===== config.mk =====
export PLATFORM = asap7
export DESIGN_NAME = branch_predict_ctrl_flat
export DESIGN_NICKNAME = d
export VERILOG_FILES = /design/src/rtl/bp_pkg.sv /design/src/rtl/branch_predict_ctrl_if.sv /design/src/rtl/branch_predict_ctrl_bht.sv /design/src/rtl/branch_predict_ctrl.sv /design/src/flat_wrapper.sv
export SDC_FILE = /design/constraint.sdc
export NUM_CORES = 1
export LEC_CHECK = 0
export BUFFER_PORTS_ARGS = -buffer_cell BUFx2_ASAP7_75t_R
export CAP_MARGIN = 20
export CORE_MARGIN = 1
export CORE_UTILIZATION = 60
export CORNER = BC
export CTS_BUF_LIST = BUFx4_ASAP7_75t_R
export CTS_CLUSTER_DIAMETER = 50
export DETAILED_ROUTE_END_ITERATION = 16
export PLACE_DENSITY_LB_ADDON = 0.15
export SLEW_MARGIN = 40
export SYNTH_ARGS = -nofsm -noshare
export SYNTH_HDL_FRONTEND = slang
export SYNTH_SLANG_ARGS = --single-unit

===== constraint.sdc =====
# times in ps, capacitances in fF
create_clock -name clk_i -period 375 [get_ports clk_i]
set_input_delay 18.75 -clock clk_i [delete_from_list [all_inputs] [get_ports clk_i]]
set_output_delay 18.75 -clock clk_i [all_outputs]
set_load 2 [all_outputs]

===== src/rtl/bp_pkg.sv =====
// Shared types, constants and the saturating 2-bit counter update
// used by the fetch-side branch predictor.
package bp_pkg;

  typedef logic [1:0] bht_ctr_t;

  localparam bht_ctr_t CTR_SNT = 2'b00;
  localparam bht_ctr_t CTR_WNT = 2'b01;
  localparam bht_ctr_t CTR_WT  = 2'b10;
  localparam bht_ctr_t CTR_ST  = 2'b11;

  localparam int unsigned PC_INC = 4;

  // Move one step toward the resolved direction, sticking at either end.
  function automatic bht_ctr_t sat_update(bht_ctr_t ctr, logic taken);
    if (taken) begin
      return (ctr == CTR_ST) ? CTR_ST : bht_ctr_t'(ctr + 2'd1);
    end
    return (ctr == CTR_SNT) ? CTR_SNT : bht_ctr_t'(ctr - 2'd1);
  endfunction

endpackage


===== src/rtl/branch_predict_ctrl_if.sv =====
// Decode/execute branch bus between the core pipeline (master) and the
// predictor (slave).
interface branch_predict_ctrl_if #(
  parameter int DW = 32
);
  logic          id_is_branch;
  logic [DW-1:0] id_pc;
  logic [DW-1:0] id_target;
  logic          id_pred_taken;
  logic          ex_is_branch;
  logic          ex_is_jalr;
  logic [DW-1:0] ex_pc;
  logic          ex_pred_taken;
  logic          ex_taken;
  logic [DW-1:0] ex_target;

  modport master (
    output id_is_branch, id_pc, id_target,
    output ex_is_branch, ex_is_jalr, ex_pc, ex_pred_taken, ex_taken, ex_target,
    input  id_pred_taken
  );

  modport slave (
    input  id_is_branch, id_pc, id_target,
    input  ex_is_branch, ex_is_jalr, ex_pc, ex_pred_taken, ex_taken, ex_target,
    output id_pred_taken
  );
endinterface


===== src/rtl/branch_predict_ctrl_bht.sv =====
// Bimodal history table: array of 2-bit saturating counters with one
// combinational read port (decode) and one training port (execute).
// The read port returns the stored value, so a same-cycle write to the
// same entry is only visible from the next cycle on.
module bht_table
  import bp_pkg::*;
#(
  parameter int ENTRIES = 16,
  parameter int IDX_W   = $clog2(ENTRIES)
) (
  input  logic             clk_i,
  input  logic             rst_ni,
  input  logic [IDX_W-1:0] rd_idx_i,
  output bht_ctr_t         rd_ctr_o,
  input  logic             wr_en_i,
  input  logic [IDX_W-1:0] wr_idx_i,
  input  logic             wr_taken_i
);

  bht_ctr_t ctr_q [ENTRIES];

  assign rd_ctr_o = ctr_q[rd_idx_i];

  // Train the addressed counter; reset returns every entry to weakly not-taken.
  always_ff @(posedge clk_i or negedge rst_ni) begin
    if (!rst_ni) begin
      for (int i = 0; i < ENTRIES; i++) begin
        ctr_q[i] <= CTR_WNT;
      end
    end else if (wr_en_i) begin
      ctr_q[wr_idx_i] <= sat_update(ctr_q[wr_idx_i], wr_taken_i);
    end
  end

endmodule


===== src/rtl/branch_predict_ctrl.sv =====
// Fetch PC sequencer with bimodal branch prediction. Decode-stage branches
// that hit a taken counter redirect fetch early; execute-stage outcomes
// train the table and repair mispredicts (and JALR) with a full flush.
module branch_predict_ctrl
  import bp_pkg::*;
#(
  parameter int          DW          = 32,
  parameter int          BHT_ENTRIES = 16,
  parameter logic [DW-1:0] RESET_PC  = 32'h0000_0000
) (
  input  logic          clk_i,
  input  logic          rst_ni,
  input  logic          stall_i,
  output logic [DW-1:0] pc_o,
  output logic          flush_if_id_o,
  output logic          flush_id_ex_o,
  output logic [31:0]   branch_cnt_o,
  output logic [31:0]   mispredict_cnt_o,
  branch_predict_ctrl_if.slave bp_if
);

  localparam int IDX_W = $clog2(BHT_ENTRIES);
  localparam logic [31:0] CNT_MAX = 32'hFFFF_FFFF;

  logic [DW-1:0]    pc_q, pc_d;
  logic [31:0]      branch_cnt_q, branch_cnt_d;
  logic [31:0]      mispredict_cnt_q, mispredict_cnt_d;
  logic             flush_if_id_d, flush_id_ex_d;
  logic [IDX_W-1:0] id_idx, ex_idx;
  bht_ctr_t         id_ctr;
  logic             id_pred_taken;
  logic             ex_mispredict, ex_redirect, id_redirect;

  assign id_idx = bp_if.id_pc[IDX_W+1:2];
  assign ex_idx = bp_if.ex_pc[IDX_W+1:2];

  bht_table #(
    .ENTRIES (BHT_ENTRIES)
  ) u_bht (
    .clk_i      (clk_i),
    .rst_ni     (rst_ni),
    .rd_idx_i   (id_idx),
    .rd_ctr_o   (id_ctr),
    .wr_en_i    (bp_if.ex_is_branch),
    .wr_idx_i   (ex_idx),
    .wr_taken_i (bp_if.ex_taken)
  );

  assign id_pred_taken       = bp_if.id_is_branch & id_ctr[1];
  assign bp_if.id_pred_taken = id_pred_taken;

  assign ex_mispredict = bp_if.ex_is_branch & (bp_if.ex_pred_taken != bp_if.ex_taken);
  assign ex_redirect   = ex_mispredict | bp_if.ex_is_jalr;
  // A stalled decode branch must not redirect; it predicts again once released.
  assign id_redirect   = id_pred_taken & ~stall_i;

  // Next-PC select: execute repair beats decode prediction beats stall.
  always_comb begin
    pc_d          = pc_q + DW'(PC_INC);
    flush_if_id_d = 1'b0;
    flush_id_ex_d = 1'b0;
    if (ex_redirect) begin
      flush_if_id_d = 1'b1;
      flush_id_ex_d = 1'b1;
      if (bp_if.ex_is_jalr) begin
        pc_d = {bp_if.ex_target[DW-1:1], 1'b0};
      end else if (bp_if.ex_taken) begin
        pc_d = bp_if.ex_target;
      end else begin
        pc_d = bp_if.ex_pc + DW'(PC_INC);
      end
    end else if (id_redirect) begin
      pc_d          = bp_if.id_target;
      flush_if_id_d = 1'b1;
    end else if (stall_i) begin
      pc_d = pc_q;
    end
  end

  // Saturating performance counters; JALR is neither counted nor trained.
  always_comb begin
    branch_cnt_d     = branch_cnt_q;
    mispredict_cnt_d = mispredict_cnt_q;
    if (bp_if.ex_is_branch && (branch_cnt_q != CNT_MAX)) begin
      branch_cnt_d = branch_cnt_q + 32'd1;
    end
    if (ex_mispredict && (mispredict_cnt_q != CNT_MAX)) begin
      mispredict_cnt_d = mispredict_cnt_q + 32'd1;
    end
  end

  // PC and counter registers.
  always_ff @(posedge clk_i or negedge rst_ni) begin
    if (!rst_ni) begin
      pc_q             <= RESET_PC;
      branch_cnt_q     <= '0;
      mispredict_cnt_q <= '0;
    end else begin
      pc_q             <= pc_d;
      branch_cnt_q     <= branch_cnt_d;
      mispredict_cnt_q <= mispredict_cnt_d;
    end
  end

  assign pc_o             = pc_q;
  // Flushes are combinational, so hold them off while reset is asserted.
  assign flush_if_id_o    = rst_ni & flush_if_id_d;
  assign flush_id_ex_o    = rst_ni & flush_id_ex_d;
  assign branch_cnt_o     = branch_cnt_q;
  assign mispredict_cnt_o = mispredict_cnt_q;

endmodule


===== src/flat_wrapper.sv =====
// flat-port wrapper written by rule: the top's interface ports become plain ports
module branch_predict_ctrl_flat import bp_pkg::*;
#(
  parameter int          DW          = 32,
  parameter int          BHT_ENTRIES = 16,
  parameter logic [DW-1:0] RESET_PC  = 32'h0000_0000
)
  (clk_i, rst_ni, stall_i, pc_o, flush_if_id_o, flush_id_ex_o, branch_cnt_o, mispredict_cnt_o, bp_if_id_is_branch, bp_if_id_pc, bp_if_id_target, bp_if_ex_is_branch, bp_if_ex_is_jalr, bp_if_ex_pc, bp_if_ex_pred_taken, bp_if_ex_taken, bp_if_ex_target, bp_if_id_pred_taken);
  branch_predict_ctrl_if #(.DW(DW)) bp_if_i ();
  input  logic clk_i;
  input  logic rst_ni;
  input  logic stall_i;
  output logic [DW-1:0] pc_o;
  output logic flush_if_id_o;
  output logic flush_id_ex_o;
  output logic [31:0] branch_cnt_o;
  output logic [31:0] mispredict_cnt_o;
  input wire logic [$bits(bp_if_i.id_is_branch)-1:0] bp_if_id_is_branch;
  input wire logic [$bits(bp_if_i.id_pc)-1:0] bp_if_id_pc;
  input wire logic [$bits(bp_if_i.id_target)-1:0] bp_if_id_target;
  input wire logic [$bits(bp_if_i.ex_is_branch)-1:0] bp_if_ex_is_branch;
  input wire logic [$bits(bp_if_i.ex_is_jalr)-1:0] bp_if_ex_is_jalr;
  input wire logic [$bits(bp_if_i.ex_pc)-1:0] bp_if_ex_pc;
  input wire logic [$bits(bp_if_i.ex_pred_taken)-1:0] bp_if_ex_pred_taken;
  input wire logic [$bits(bp_if_i.ex_taken)-1:0] bp_if_ex_taken;
  input wire logic [$bits(bp_if_i.ex_target)-1:0] bp_if_ex_target;
  output wire logic [$bits(bp_if_i.id_pred_taken)-1:0] bp_if_id_pred_taken;
  assign bp_if_i.id_is_branch = bp_if_id_is_branch;
  assign bp_if_i.id_pc = bp_if_id_pc;
  assign bp_if_i.id_target = bp_if_id_target;
  assign bp_if_i.ex_is_branch = bp_if_ex_is_branch;
  assign bp_if_i.ex_is_jalr = bp_if_ex_is_jalr;
  assign bp_if_i.ex_pc = bp_if_ex_pc;
  assign bp_if_i.ex_pred_taken = bp_if_ex_pred_taken;
  assign bp_if_i.ex_taken = bp_if_ex_taken;
  assign bp_if_i.ex_target = bp_if_ex_target;
  assign bp_if_id_pred_taken = bp_if_i.id_pred_taken;
  branch_predict_ctrl #(.DW(DW), .BHT_ENTRIES(BHT_ENTRIES), .RESET_PC(RESET_PC)) u_core (.clk_i(clk_i), .rst_ni(rst_ni), .stall_i(stall_i), .pc_o(pc_o), .flush_if_id_o(flush_if_id_o), .flush_id_ex_o(flush_id_ex_o), .branch_cnt_o(branch_cnt_o), .mispredict_cnt_o(mispredict_cnt_o), .bp_if(bp_if_i));
endmodule

Word-level counts from Yosys, hierarchy flattened

Cells that the tools add are included.

$add $sub $neg: 6
Order comparisons: 3
Equal/unequal tests: 5
Mux-type cells: 24
Bitwise gates (word level): 9
Reduce and logical (&&, ||, !) cells: 4

Operators by type and width:

| cell                                                                  | number |
|---|---|
| 32-bit two-way mux                                                    | 5 |
| 32-bit by 1-bit adder with 32-bit output (second input constant)      | 2 |
| 32-bit by 3-bit adder with 32-bit output (second input constant)      | 2 |
| 32-bit != test (second input constant)                                | 2 |
| 32-bit bitwise mux                                                    | 1 |
| 2-bit two-way mux                                                     | 10 |
| 2-bit binary-select mux with 4-bit select                             | 2 |
| 5-bit >= comparator (second input constant)                           | 2 |
| 4-bit inverter with 5-bit output                                      | 2 |
| 2-bit demux with 4-bit select                                         | 1 |
| 1-bit AND                                                             | 5 |
| 5-bit by 1-bit < comparator with 1-bit output (second input constant) | 1 |
| 1-bit two-way mux                                                     | 5 |
| 1-bit logical AND                                                     | 3 |
| 3-bit by 1-bit != test with 1-bit output (second input constant)      | 1 |
| 2-bit by 1-bit adder with 2-bit output (second input constant)        | 1 |
| 2-bit == test (second input constant)                                 | 1 |
| 2-bit zero test                                                       | 1 |
| 2-bit by 1-bit subtractor with 2-bit output (second input constant)   | 1 |
| 1-bit != test                                                         | 1 |
| 1-bit inverter                                                        | 1 |
| 1-bit bitwise OR                                                      | 1 |

Register bits: 128
Bits of input ports: 136
Output and inout port bits: 99
Logic and storage cells: 70

Logic depth before layout (Yosys ltp)

Gate-level depths: netlist (run 1).

Depth after elaboration: 10
Gate-level depth with buffers: 10
Gate-level depth less buffers: 8

Modules after synthesis

Synthesis (run 1) repeated with hierarchy kept, for this count alone.

Cell total of the unflattened synthesis: 1026
Area total of the unflattened synthesis: 134.778 um^2

Modules (own cells, without submodules):

| module              | times used | cells an instance | area an instance (um^2) | seq. area each (um^2) |
|---|---|---|---|---|
| branch_predict_ctrl | 1          | 727               | 97.992                  | 36.392 |
| bht_table           | 1          | 299               | 36.785                  | 12.131 |

Worst setup path after synthesis (run 1)

Ideal clock, no wire load.

Path type: register -> register
From: reg u_core.pc_q[6] (netlist: u_core.pc_o[6])
To: reg u_core.pc_q[27] (netlist: u_core.pc_o[27])
Library setup time: 14.6 ps
Data arrival time: 243.4 ps
Data required time: 360.4 ps
Path slack: 117.0 ps
Stages on the path, launching flop included: 9
Buffers on the path: 1
Clock period less this slack: 258.0 ps
Cells stage by stage: DFFASRHQNx1 OR5x1 OR3x2 BUFx6f OR3x1 OR4x1 OR3x1 OAI21x1 AO21x2

Word-level cells in the longest chain between the ends: 4

RTL lines:

| item                                     | line                      | source |
|---|---|---|
| from (decl)                              | branch_predict_ctrl.sv:25 | `logic [DW-1:0] pc_q, pc_d;` |
| from (signal assigned)                   | branch_predict_ctrl.sv:99 | `pc_q <= pc_d;` |
| 32-bit by 3-bit adder with 32-bit output | branch_predict_ctrl.sv:59 | `pc_d = pc_q + DW'(PC_INC);` |
| 32-bit two-way mux                       | branch_predict_ctrl.sv:75 | `end else if (stall_i) begin` |
| 32-bit two-way mux                       | branch_predict_ctrl.sv:72 | `end else if (id_redirect) begin` |
| 32-bit two-way mux                       | branch_predict_ctrl.sv:62 | `if (ex_redirect) begin` |

No other way between the ends. The select of a mux whose other input is x is not followed.
A chain may end at the register's enable or synchronous reset.

Worst setup path after layout (run 1)

From: reg u_core.u_bht.ctr_q[25] (netlist bit)
To: out flush_if_id_o

Word-level cells in the longest chain between the ends: 8

RTL lines:

| item                                                  | line                          | source |
|---|---|---|
| from (decl)                                           | branch_predict_ctrl_bht.sv:20 | `bht_ctr_t ctr_q [ENTRIES];` |
| from (signal, indexed assignment)                     | branch_predict_ctrl_bht.sv:31 | `ctr_q[wr_idx_i] <= sat_update(ctr_q[wr_idx_i], wr_taken_i);` |
| 2-bit binary-select mux with 4-bit select             | branch_predict_ctrl_bht.sv:22 | `assign rd_ctr_o = ctr_q[rd_idx_i];` |
| 2-bit two-way mux (not written as such) (2 in series) | branch_predict_ctrl_bht.sv:22 |  |
| 1-bit AND                                             | branch_predict_ctrl.sv:49     | `assign id_pred_taken = bp_if.id_is_branch & id_ctr[1];` |
| 1-bit AND                                             | branch_predict_ctrl.sv:55     | `assign id_redirect = id_pred_taken & ~stall_i;` |
| 1-bit two-way mux                                     | branch_predict_ctrl.sv:72     |  |
| 1-bit two-way mux                                     | branch_predict_ctrl.sv:62     |  |
| 1-bit AND                                             | branch_predict_ctrl.sv:107    | `assign flush_if_id_o = rst_ni & flush_if_id_d;` |
| to (decl)                                             | flat_wrapper.sv:14            | `output logic flush_if_id_o;` |

No other way between the ends. The select of a mux whose other input is x is not followed.

==> results of run 1 <==
-- per-layer routing --
layer	GRT usage	vias to the layer above	wire length (µm)
M7	0	-	0
M6	0	0	0
M5	0.05332	0	191
M4	0.03884	172	404
M3	0.2754	849	1475
M2	0.2922	5506	931
M1	-	3815	-
-- final timing paths --
check / start / end / slack, ps / depth (start not counted)
worst max-delay path: u_core.u_bht.ctr_q[25] / flush_if_id_o / 79 / 8
worst min register to register: u_core.branch_cnt_o[31] / u_core.branch_cnt_o[31] / 41 / 1
worst min-delay path: bp_if_id_target[15] / u_core.pc_o[15] / 2 / 4
worst max register to register: u_core.pc_o[6] / u_core.pc_o[20] / 93 / 8
min in group asynchronous: rst_ni / u_core.u_bht.ctr_q[1] / 4 / 3
max in group asynchronous: rst_ni / u_core.pc_o[30] / 294 / 4
-- state kept, by name (all words and copies together), names as in the netlist --
| register | cells |
|---|---|
| u_core.branch_cnt_o | 32 |
| u_core.mispredict_cnt_o | 32 |
| u_core.pc_o | 32 |
| u_core.u_bht.ctr_q | 32 |
-- cell families (layout without fill, tap and decap cells) --
kind of cell | count (synthesis) | in the layout | synth area share
simple gates | 331 | 331 | 0.2430
other cells | 1 | 128 | 0.0003507
xor+xnor | 78 | 78 | 0.1004
buf+inv | 175 | 431 | 0.07096
compound gates | 220 | 220 | 0.1941
fa+ha+maj | 2 | 2 | 0.002104
flops | 128 | 128 | 0.3891
-- cell usage after synthesis --
master / n / share of area
INVx1: 137 / 0.048
DFFASRHQNx1: 128 / 0.39
AO21x1: 81 / 0.057
XNOR2x2: 63 / 0.081
OR3x1: 61 / 0.043
AND2x2: 52 / 0.036
NOR2x1: 52 / 0.036
AND3x1: 49 / 0.034
OA21x2: 41 / 0.034
BUFx2: 36 / 0.021
NAND2x1: 33 / 0.023
OR4x1: 29 / 0.024
OA211x2: 26 / 0.024
OAI21x1: 21 / 0.020
OR2x2: 21 / 0.015
AND4x1: 18 / 0.015
AO221x1: 17 / 0.020
XOR2x2: 14 / 0.018
AOI21x1: 8 / 0.0075
AO22x1: 6 / 0.0063
AND5x1: 5 / 0.0047
AO32x1: 5 / 0.0047
NOR3x1: 5 / 0.0064
OR5x1: 5 / 0.0047
AOI221x1: 4 / 0.0065
AOI211x1: 3 / 0.0042
OA33x2: 3 / 0.0035
AO31x2: 2 / 0.0037
MAJx2: 2 / 0.0021
AO21x2: 1 / 0.00082
AO222x2: 1 / 0.0014
AOI22x1: 1 / 0.0012
BUFx3: 1 / 0.00070
BUFx6f: 1 / 0.0012
OR3x2: 1 / 0.00082
TIEHIx1: 1 / 0.00035
XNOR2x1: 1 / 0.0014
-- power groups by stage --
stage                     registers [W]  logic [W]  clock network, W
after floorplan                0.000681   0.000464                 0
after global placement         0.000695   0.000603                 0
after detailed placement       0.000697   0.000611                 0
after CTS                      0.000685   0.000626          0.000364
after global routing           0.000693   0.000653          0.000379
final                          0.000686   0.000628          0.000363
-- critical path, delay by kind of cell, from the launching register on --
kind                   cells  cell delay (ps)
AOI/OAI and AO/OA          4               69
buffers and inverters      2               39
DFF                        1               52
and+or+nand+nor            2               58
-- timing repair --
action                                 CTS  global route
resized for setup                        0             0
hold buffers                            48             3
setup buffers                            0             0
endpoints found under the hold margin   63             3
-- area by class of cell --
| class | count | area share |
|---|---|---|
| clock buffer | 17 | 0.01131 |
| clock inverter | 14 | 0.01273 |
| inverter | 137 | 0.03905 |
| multi-input combinational | 631 | 0.4385 |
| sequential | 128 | 0.3162 |
| tap | 106 | 0.02014 |
| tie | 128 | 0.03648 |
| timing repair buffer | 263 | 0.1256 |
-- per-stage QoR --
stage / util / power [W] / setup WS (ps) / cells
floorplan: - / 0.001144 / 117.0 / 1062
global placement: 0.7106 / 0.001299 / 94.43 / 1342
global route: 0.7466 / 0.001726 / 69.90 / 1424
finish: 0.7466 / 0.001677 / 78.91 / 1424
detailed placement: 0.7106 / 0.001308 / 92.78 / 1342
CTS: 0.7456 / 0.001675 / 80.26 / 1421
==> results.toml, run 1 <==
[hold_path]
hold_class = "in2reg"

[global_routing]
grt_first_pass_wirelength_um = 4590
gr-total-overflow = 0
grt_pass1_vias = 9495
track_usage = 0.1341
grt_start_max_net_pins = 43

[status]
status = "completed"

[worst_setup_path]
crit_top_cell = "AND2x2"
crit_required_ps = 356
cpPeakStageDelay_ps = 52
cp-end-kind = "output pin"
path_cells = "AND2x2 > AO21x1 > AOI221x1 > AOI22x1 > INVx1 > AND2x2 > OA21x2 > BUFx2"
path_class = "reg2out"
critPathLaunchType = "flop"
critPathMaxFanout = 13
cp_slowest_cell = "DFFASRHQNx1"
worstPathArrival_ps = 277

[cts]
cts-root-buf = "BUFx4"
path_clk_slew_ps = 20
cts_buffer_depth = 2
worstSkewPairLatency_ps = 57
cts_tree = "built"
cts_max_level = 4
clock-sinks = 128
cts_buffers = 17

[logic_synthesis]
avgSynthCellArea_um2 = 0.1334
seq_area_frac_synth = 0.3891
ys_warn_count = 1
synth.distinct_cells = 37
synth_area_um2 = 124.7
synthCells = 935
synth-seq-cells = 128

[sta]
rsz0062_at_grt = "no"
finalSetupTns_ps = 0
skew_ps = 5.419
holdWs_ps = 1.653
max_slew.worst_pin.slew_ps = 174.1
period_share = 0.7896
slew_headroom = 0.4560
setup_viol = 0
report.final.slew_viol_count = 0
hold_viol_final = 0
final.min_clock_period_ps = 296.1
fmax_mhz = 3377

[layout]
fillers = 1104
regArea_um2 = 48.52
post-route-cell-area_um2 = 153.5
finish.net_count = 1442
multi_input_area_um2 = 67.30
diodes = 0
area_growth_pct = 23.05
mostFrequentLayoutCell = "BUFx2"
final_cell_mix = "BUFx2 (256), INVx1 (137), DFFASRHQNx1 (128), TIEHIx1 (128), AO21x1 (81)"
layout-drive-gt1-share = 0.3953

[power]
power_frac_clock = 0.216
power_frac_comb = 0.375
swShare = 0.3782
switching_power_w = 0.0006343
seqPwrFrac = 0.409
p_leak_nw = 79.38
p_per_area_nw_per_um2 = 10930
irDropWorstVdd_uv = 3244
intPower_w = 0.001043

[placement]
place.gp.congestion = 0.5832
dpl.hpwl_um = 2277
place_area_um2 = 146.1
numPortBuffers = 206

[floorplanning]
die-area_um2 = 269.5
pin_count = 235
start_util = 0.6068
die_y_um = 16.42
die_x_um = 16.42
rows = 53
core_area_um2 = 205.5

[flow_run]
cap_violations = 0

[routing]
ant_nets = 0
viasPerCell = 7.263
num_vias = 10340
drt_iter0_drc = 223
route.detailed.drc = 0
wl_per_cell_um = 2.109
finalWirelength_um = 3003
dr.pass1.iters = 4
No activity file was read; power rests on OpenSTA's default activity.
==> run 2: changes to the inputs <==
--- a/config.mk
+++ b/config.mk
@@ -8,7 +8,7 @@
 export BUFFER_PORTS_ARGS = -buffer_cell BUFx2_ASAP7_75t_R
 export CAP_MARGIN = 20
 export CORE_MARGIN = 1
-export CORE_UTILIZATION = 60
+export CORE_UTILIZATION = 56
 export CORNER = BC
 export CTS_BUF_LIST = BUFx4_ASAP7_75t_R
 export CTS_CLUSTER_DIAMETER = 50
==> constraint.sdc (replaced) <==
# times in ps, capacitances in fF
create_clock -name clk_i -period 280 [get_ports clk_i]
set_input_delay 14 -clock clk_i [delete_from_list [all_inputs] [get_ports clk_i]]
set_output_delay 14 -clock clk_i [all_outputs]
set_load 2 [all_outputs]
==> results.toml, run 2 (synthesis results as in run 1) <==
[sta]
skew_ps = 5.250
holdWs_ps = 2.870
setup_viol = 0
final.min_clock_period_ps = 270.1
fmax_mhz = 3702
max_slew.worst_pin.slew_ps = 138.0
report.final.slew_viol_count = 0
finalSetupTns_ps = 0
slew_headroom = 0.5687
rsz0062_at_grt = "no"
period_share = 0.9647
hold_viol_final = 0

[worst_setup_path]
regToRegSetupSlack_ps = 18
crit_buf_inv = 2
critPathMaxFanout = 13
worstSetupStartpoint = "u_core.u_bht.ctr_q[1]"
path_delay_family = "compound AO/OA/AOI/OAI gates"
cpPeakStageDelay_ps = 52
worstPathArrival_ps = 256
cp-end-kind = "output pin"
path_cells = "AND2x2 > AO21x1 > AOI221x1 > AOI22x1 > INVx2 > AND2x4 > OA21x2 > BUFx2"
r2r-end = "u_core.branch_cnt_o[31]"
path_class = "reg2out"
r2r-start = "u_core.branch_cnt_o[15]"
crit_required_ps = 266
ff2ff_path_depth = 7
critPathLaunchType = "flop"
cp_slowest_cell = "DFFASRHQNx1"

[global_routing]
m2_usage = 0.2868
grt_first_pass_wirelength_um = 4693
top_usage_layer = "M2"
track_usage = 0.1276
grt_start_max_net_pins = 42
use_m4 = 0.03423
grt_pass1_vias = 9640
gr-total-overflow = 0
use_m3 = 0.2596

[hold_path]
hold_class = "in2reg"
hold_path_end = "u_core.pc_o[25]"
whs_path_depth = 4
hold_start = "bp_if_ex_target[25]"

[layout]
finish.net_count = 1497
diodes = 0
mostFrequentLayoutCell = "BUFx2"
final_cell_mix = "BUFx2 (290), INVx1 (136), DFFASRHQNx1 (128), TIEHIx1 (128), AO21x1 (81)"
layout-drive-gt1-share = 0.4207
fillers = 1203
area_growth_pct = 26.53
multi_input_area_um2 = 67.36
regArea_um2 = 48.52

[flow_run]
cap_violations = 0

[floorplanning]
die_y_um = 16.92
core_area_um2 = 216.5
die_x_um = 16.92
start_util = 0.5760
rows = 54
pin_count = 235
die-area_um2 = 286.4

[power]
p_per_area_nw_per_um2 = 14490
irDropWorstVdd_uv = 4582
p_leak_nw = 82.67

[cts]
cts_max_level = 4
cts-root-buf = "BUFx4"
path_clk_slew_ps = 18
cts_buffers = 17
cts_tree = "built"
cts_buffer_depth = 2
clock-sinks = 128
worstSkewPairLatency_ps = 57

[routing]
drt_iter0_drc = 248
ant_nets = 0
route.detailed.drc = 0
finalWirelength_um = 3011
viasPerCell = 7.050
num_vias = 10450
wl_per_cell_um = 2.032
dr.pass1.iters = 4

[placement]
place.gp.congestion = 0.5805
numPortBuffers = 206
dpl.hpwl_um = 2289

[status]
status = "completed"
[run 2: cell types whose count changed in the layout (fill, tap and decap cells not counted), sizes merged]
cell	before	now
BUF	280	335
INV	148	150
CKINVDC	3	2
[run 2: tightest hold or removal path: stages]
cell and delay [ps]:
BUFx2 10, BUFx2 12, AND3x1 10, OR4x1 25
[run 2: stage by stage]
stage               cells  worst slack [ps]  total power, W  instance area [µm²]    util
finish               1482             9.879        0.002286                157.8  0.7288
detailed placement   1362             23.58        0.001774                147.8  0.6827
CTS                  1478             8.069        0.002281                157.5  0.7273
global placement     1362             25.06        0.001766                147.8  0.6827
floorplan            1062             22.00        0.001533                130.3       -
global route         1482            0.2225        0.002360                157.8  0.7288
[run 2: worst max-delay path by stage]
stage,to,slack (ps),cells past startpoint
after CTS,flush_if_id_o,8,8
after global routing,flush_if_id_o,0.2,8
after global placement,u_core.branch_cnt_o[31],25,7
after floorplan,u_core.pc_o[27],22,8
after detailed placement,u_core.branch_cnt_o[31],24,7
final,flush_if_id_o,10,8
[run 2: routing by layer]
metal	routed length, µm	up-vias
M4	378	165
M3	1474	815
M6	0	0
M7	0	-
M5	167	0
M2	991	5541
M1	-	3927
[run 2: what timing repair did]
item,CTS,global route
endpoints found under the setup margin,1,1
gates resized for setup,2,0
hold buffers,84,1
setup buffers,0,3
cloned,0,0
hold endpoints to repair,71,1
[run 2: cell type report]
cell class              instances  area share
clock buffers                  17     0.01100
well taps                     108     0.01996
repair buffers                318      0.1502
tie cells                     128     0.03548
inverters                     137     0.03807
flip-flops and latches        128      0.3075
clock inverters                15     0.01090
multi-input cells             631      0.4269
[run 2: report_power, final]
group	switching, W	internal [W]	total, W
Combinational	0.000416	0.000486	0.000902
Sequential	0.000136	0.000770	0.000907
Clock	0.000299	0.000178	0.000477
==> run 3: changes to the inputs <==
--- a/config.mk
+++ b/config.mk
@@ -14,6 +14,7 @@
 export CTS_CLUSTER_DIAMETER = 50
 export DETAILED_ROUTE_END_ITERATION = 16
 export PLACE_DENSITY_LB_ADDON = 0.15
+export REMOVE_ABC_BUFFERS = 1
 export SLEW_MARGIN = 40
 export SYNTH_ARGS = -nofsm -noshare
 export SYNTH_HDL_FRONTEND = slang
==> results.toml, run 3 (synthesis results as in run 1) <==
[routing]
dr.pass1.iters = 4
m4_length_um = 464
viasPerCell = 7.092
finalWirelength_um = 3111
wl_m2_um = 998
num_vias = 10520
wl_m3_um = 1509
top_layer = "M5"
route.detailed.drc = 0
ant_nets = 0
drt_iter0_drc = 255
wl_per_cell_um = 2.098

[power]
p_per_area_nw_per_um2 = 14670
switching_power_w = 0.0008958
irDropWorstVdd_uv = 5917
power_frac_clock = 0.230
finalPower_w = 0.002342
swShare = 0.3824
power_frac_comb = 0.383
intPower_w = 0.001447
seqPwrFrac = 0.387
p_leak_nw = 83.14

[sta]
skew_ps = 4.960
rsz0062_at_grt = "no"
final.min_clock_period_ps = 273.1
holdWs_ps = 1.285
period_share = 0.9755
max_slew.worst_pin.slew_ps = 124.2
setup_viol = 0
report.final.slew_viol_count = 0
fmax_mhz = 3661
slew_headroom = 0.6118
hold_viol_final = 0

[hold_path]
hold_start = "bp_if_ex_target[25]"
hold_path_end = "u_core.pc_o[25]"
hold_class = "in2reg"
whs_path_depth = 4

[cts]
cts_max_level = 4
cts_tree = "built"
cts_buffer_depth = 2
clock-sinks = 128
path_clk_slew_ps = 22
worstSkewPairLatency_ps = 58
cts_buffers = 17
cts-root-buf = "BUFx4"

[worst_setup_path]
r2r-end = "u_core.pc_o[31]"
crit_required_ps = 323
regToRegSetupSlack_ps = 7
ff2ff_path_depth = 8
path_class = "reg2reg"
r2r-start = "u_core.pc_o[6]"
critPathMaxFanout = 13
cp-end-kind = "flop"
worstPathArrival_ps = 316
critPathLaunchType = "flop"

[placement]
place.gp.congestion = 0.5853
numPortBuffers = 206
dpl.hpwl_um = 2259
dp.cells = 1362

[layout]
finish.net_count = 1498
mostFrequentLayoutCell = "BUFx2"
fillers = 1214
final_cell_mix = "BUFx2 (293), INVx1 (137), DFFASRHQNx1 (128), TIEHIx1 (128), AO21x1 (81)"
layout-drive-gt1-share = 0.4204
area_growth_pct = 28.00
diodes = 0
fin_cells = 1483

[floorplanning]
die_x_um = 16.92
die_y_um = 16.92
rows = 54
pin_count = 235
start_util = 0.5760
core_area_um2 = 216.5
die-area_um2 = 286.4

[global_routing]
grt_start_max_net_pins = 48
gr-total-overflow = 0
grt_pass1_vias = 9997
grt_first_pass_wirelength_um = 4845
track_usage = 0.1316

[flow_run]
cap_violations = 0

[status]
status = "completed"
[run 3: changes by cell type in the layout (fill, tap and decap cells not counted), sizes merged]
cell / previous run / this run
BUF: 335 / 336
CKINVDC: 2 / 9
INV: 150 / 143
[run 3: power by group through the flow]
stage | Clock (W) | Sequential [W] | Combinational (W)
detailed placement | 0 | 0.000922 | 0.000852
finish | 0.000539 | 0.000906 | 0.000898
global placement | 0 | 0.000919 | 0.000844
floorplan | 0 | 0.000913 | 0.000599
CTS | 0.000539 | 0.000906 | 0.000894
global route | 0.000561 | 0.000915 | 0.000937
[run 3: layout make-up]
class / count / area (µm²) / share of cell area
multi-input combinational: 631 / 67.36 / 0.4220
sequential: 128 / 48.52 / 0.3040
timing repair buffer: 319 / 23.75 / 0.1488
inverter: 137 / 5.992 / 0.03754
tie: 128 / 5.599 / 0.03507
clock inverter: 15 / 3.528 / 0.02210
tap: 108 / 3.149 / 0.01973
clock buffer: 17 / 1.735 / 0.01087
[run 3: through the flow]
step	TNS [ps]	cell area (µm²)	util	worst slack, ps
3_5_place_dp	0	147.8	0.6827	20.98
3_3_place_gp	0	147.8	0.6827	22.36
6_report	0	159.6	0.7373	6.853
4_1_cts	0	159.3	0.7360	5.349
5_1_grt	0	159.6	0.7373	1.634
2_1_floorplan	-570.4	127.4	-	-37.43
[run 3: worst max path at each step]
| stage | startpoint | to | depth (start not counted) |
|---|---|---|---|
| 3_3_place_gp | u_core.pc_o[6] | u_core.pc_o[27] | 7 |
| 3_5_place_dp | u_core.pc_o[6] | u_core.pc_o[27] | 7 |
| 6_report | u_core.pc_o[6] | u_core.pc_o[31] | 8 |
| 2_1_floorplan | u_core.u_bht.ctr_q[5] | u_core.pc_o[19] | 8 |
| 5_1_grt | u_core.pc_o[6] | u_core.pc_o[31] | 8 |
| 4_1_cts | u_core.u_bht.ctr_q[5] | flush_if_id_o | 8 |
[run 3: per-layer routing]
metal | vias up | global-route usage
M1 | 3929 | -
M3 | 884 | 0.2654
M6 | 0 | 0
M7 | - | 0
M5 | 0 | 0.04056
M4 | 136 | 0.04399
M2 | 5568 | 0.2956
[run 3: repair_timing]
| item | in CTS | in global routing |
|---|---|---|
| setup endpoints to repair | 0 | 2 |
| resized for setup | 0 | 1 |
| setup buffers | 0 | 1 |
| hold endpoints to repair | 74 | 2 |
| hold buffers | 86 | 2 |
[run 3: worst max-delay path, stage by stage (launching register included)]
cell	delay, ps
DFFASRHQNx1	52
OR5x1	39
OR3x2	43
OR3x1	32
OR4x1	32
XNOR2x2	22
OA21x2	15
OR3x1	10
BUFx2	12
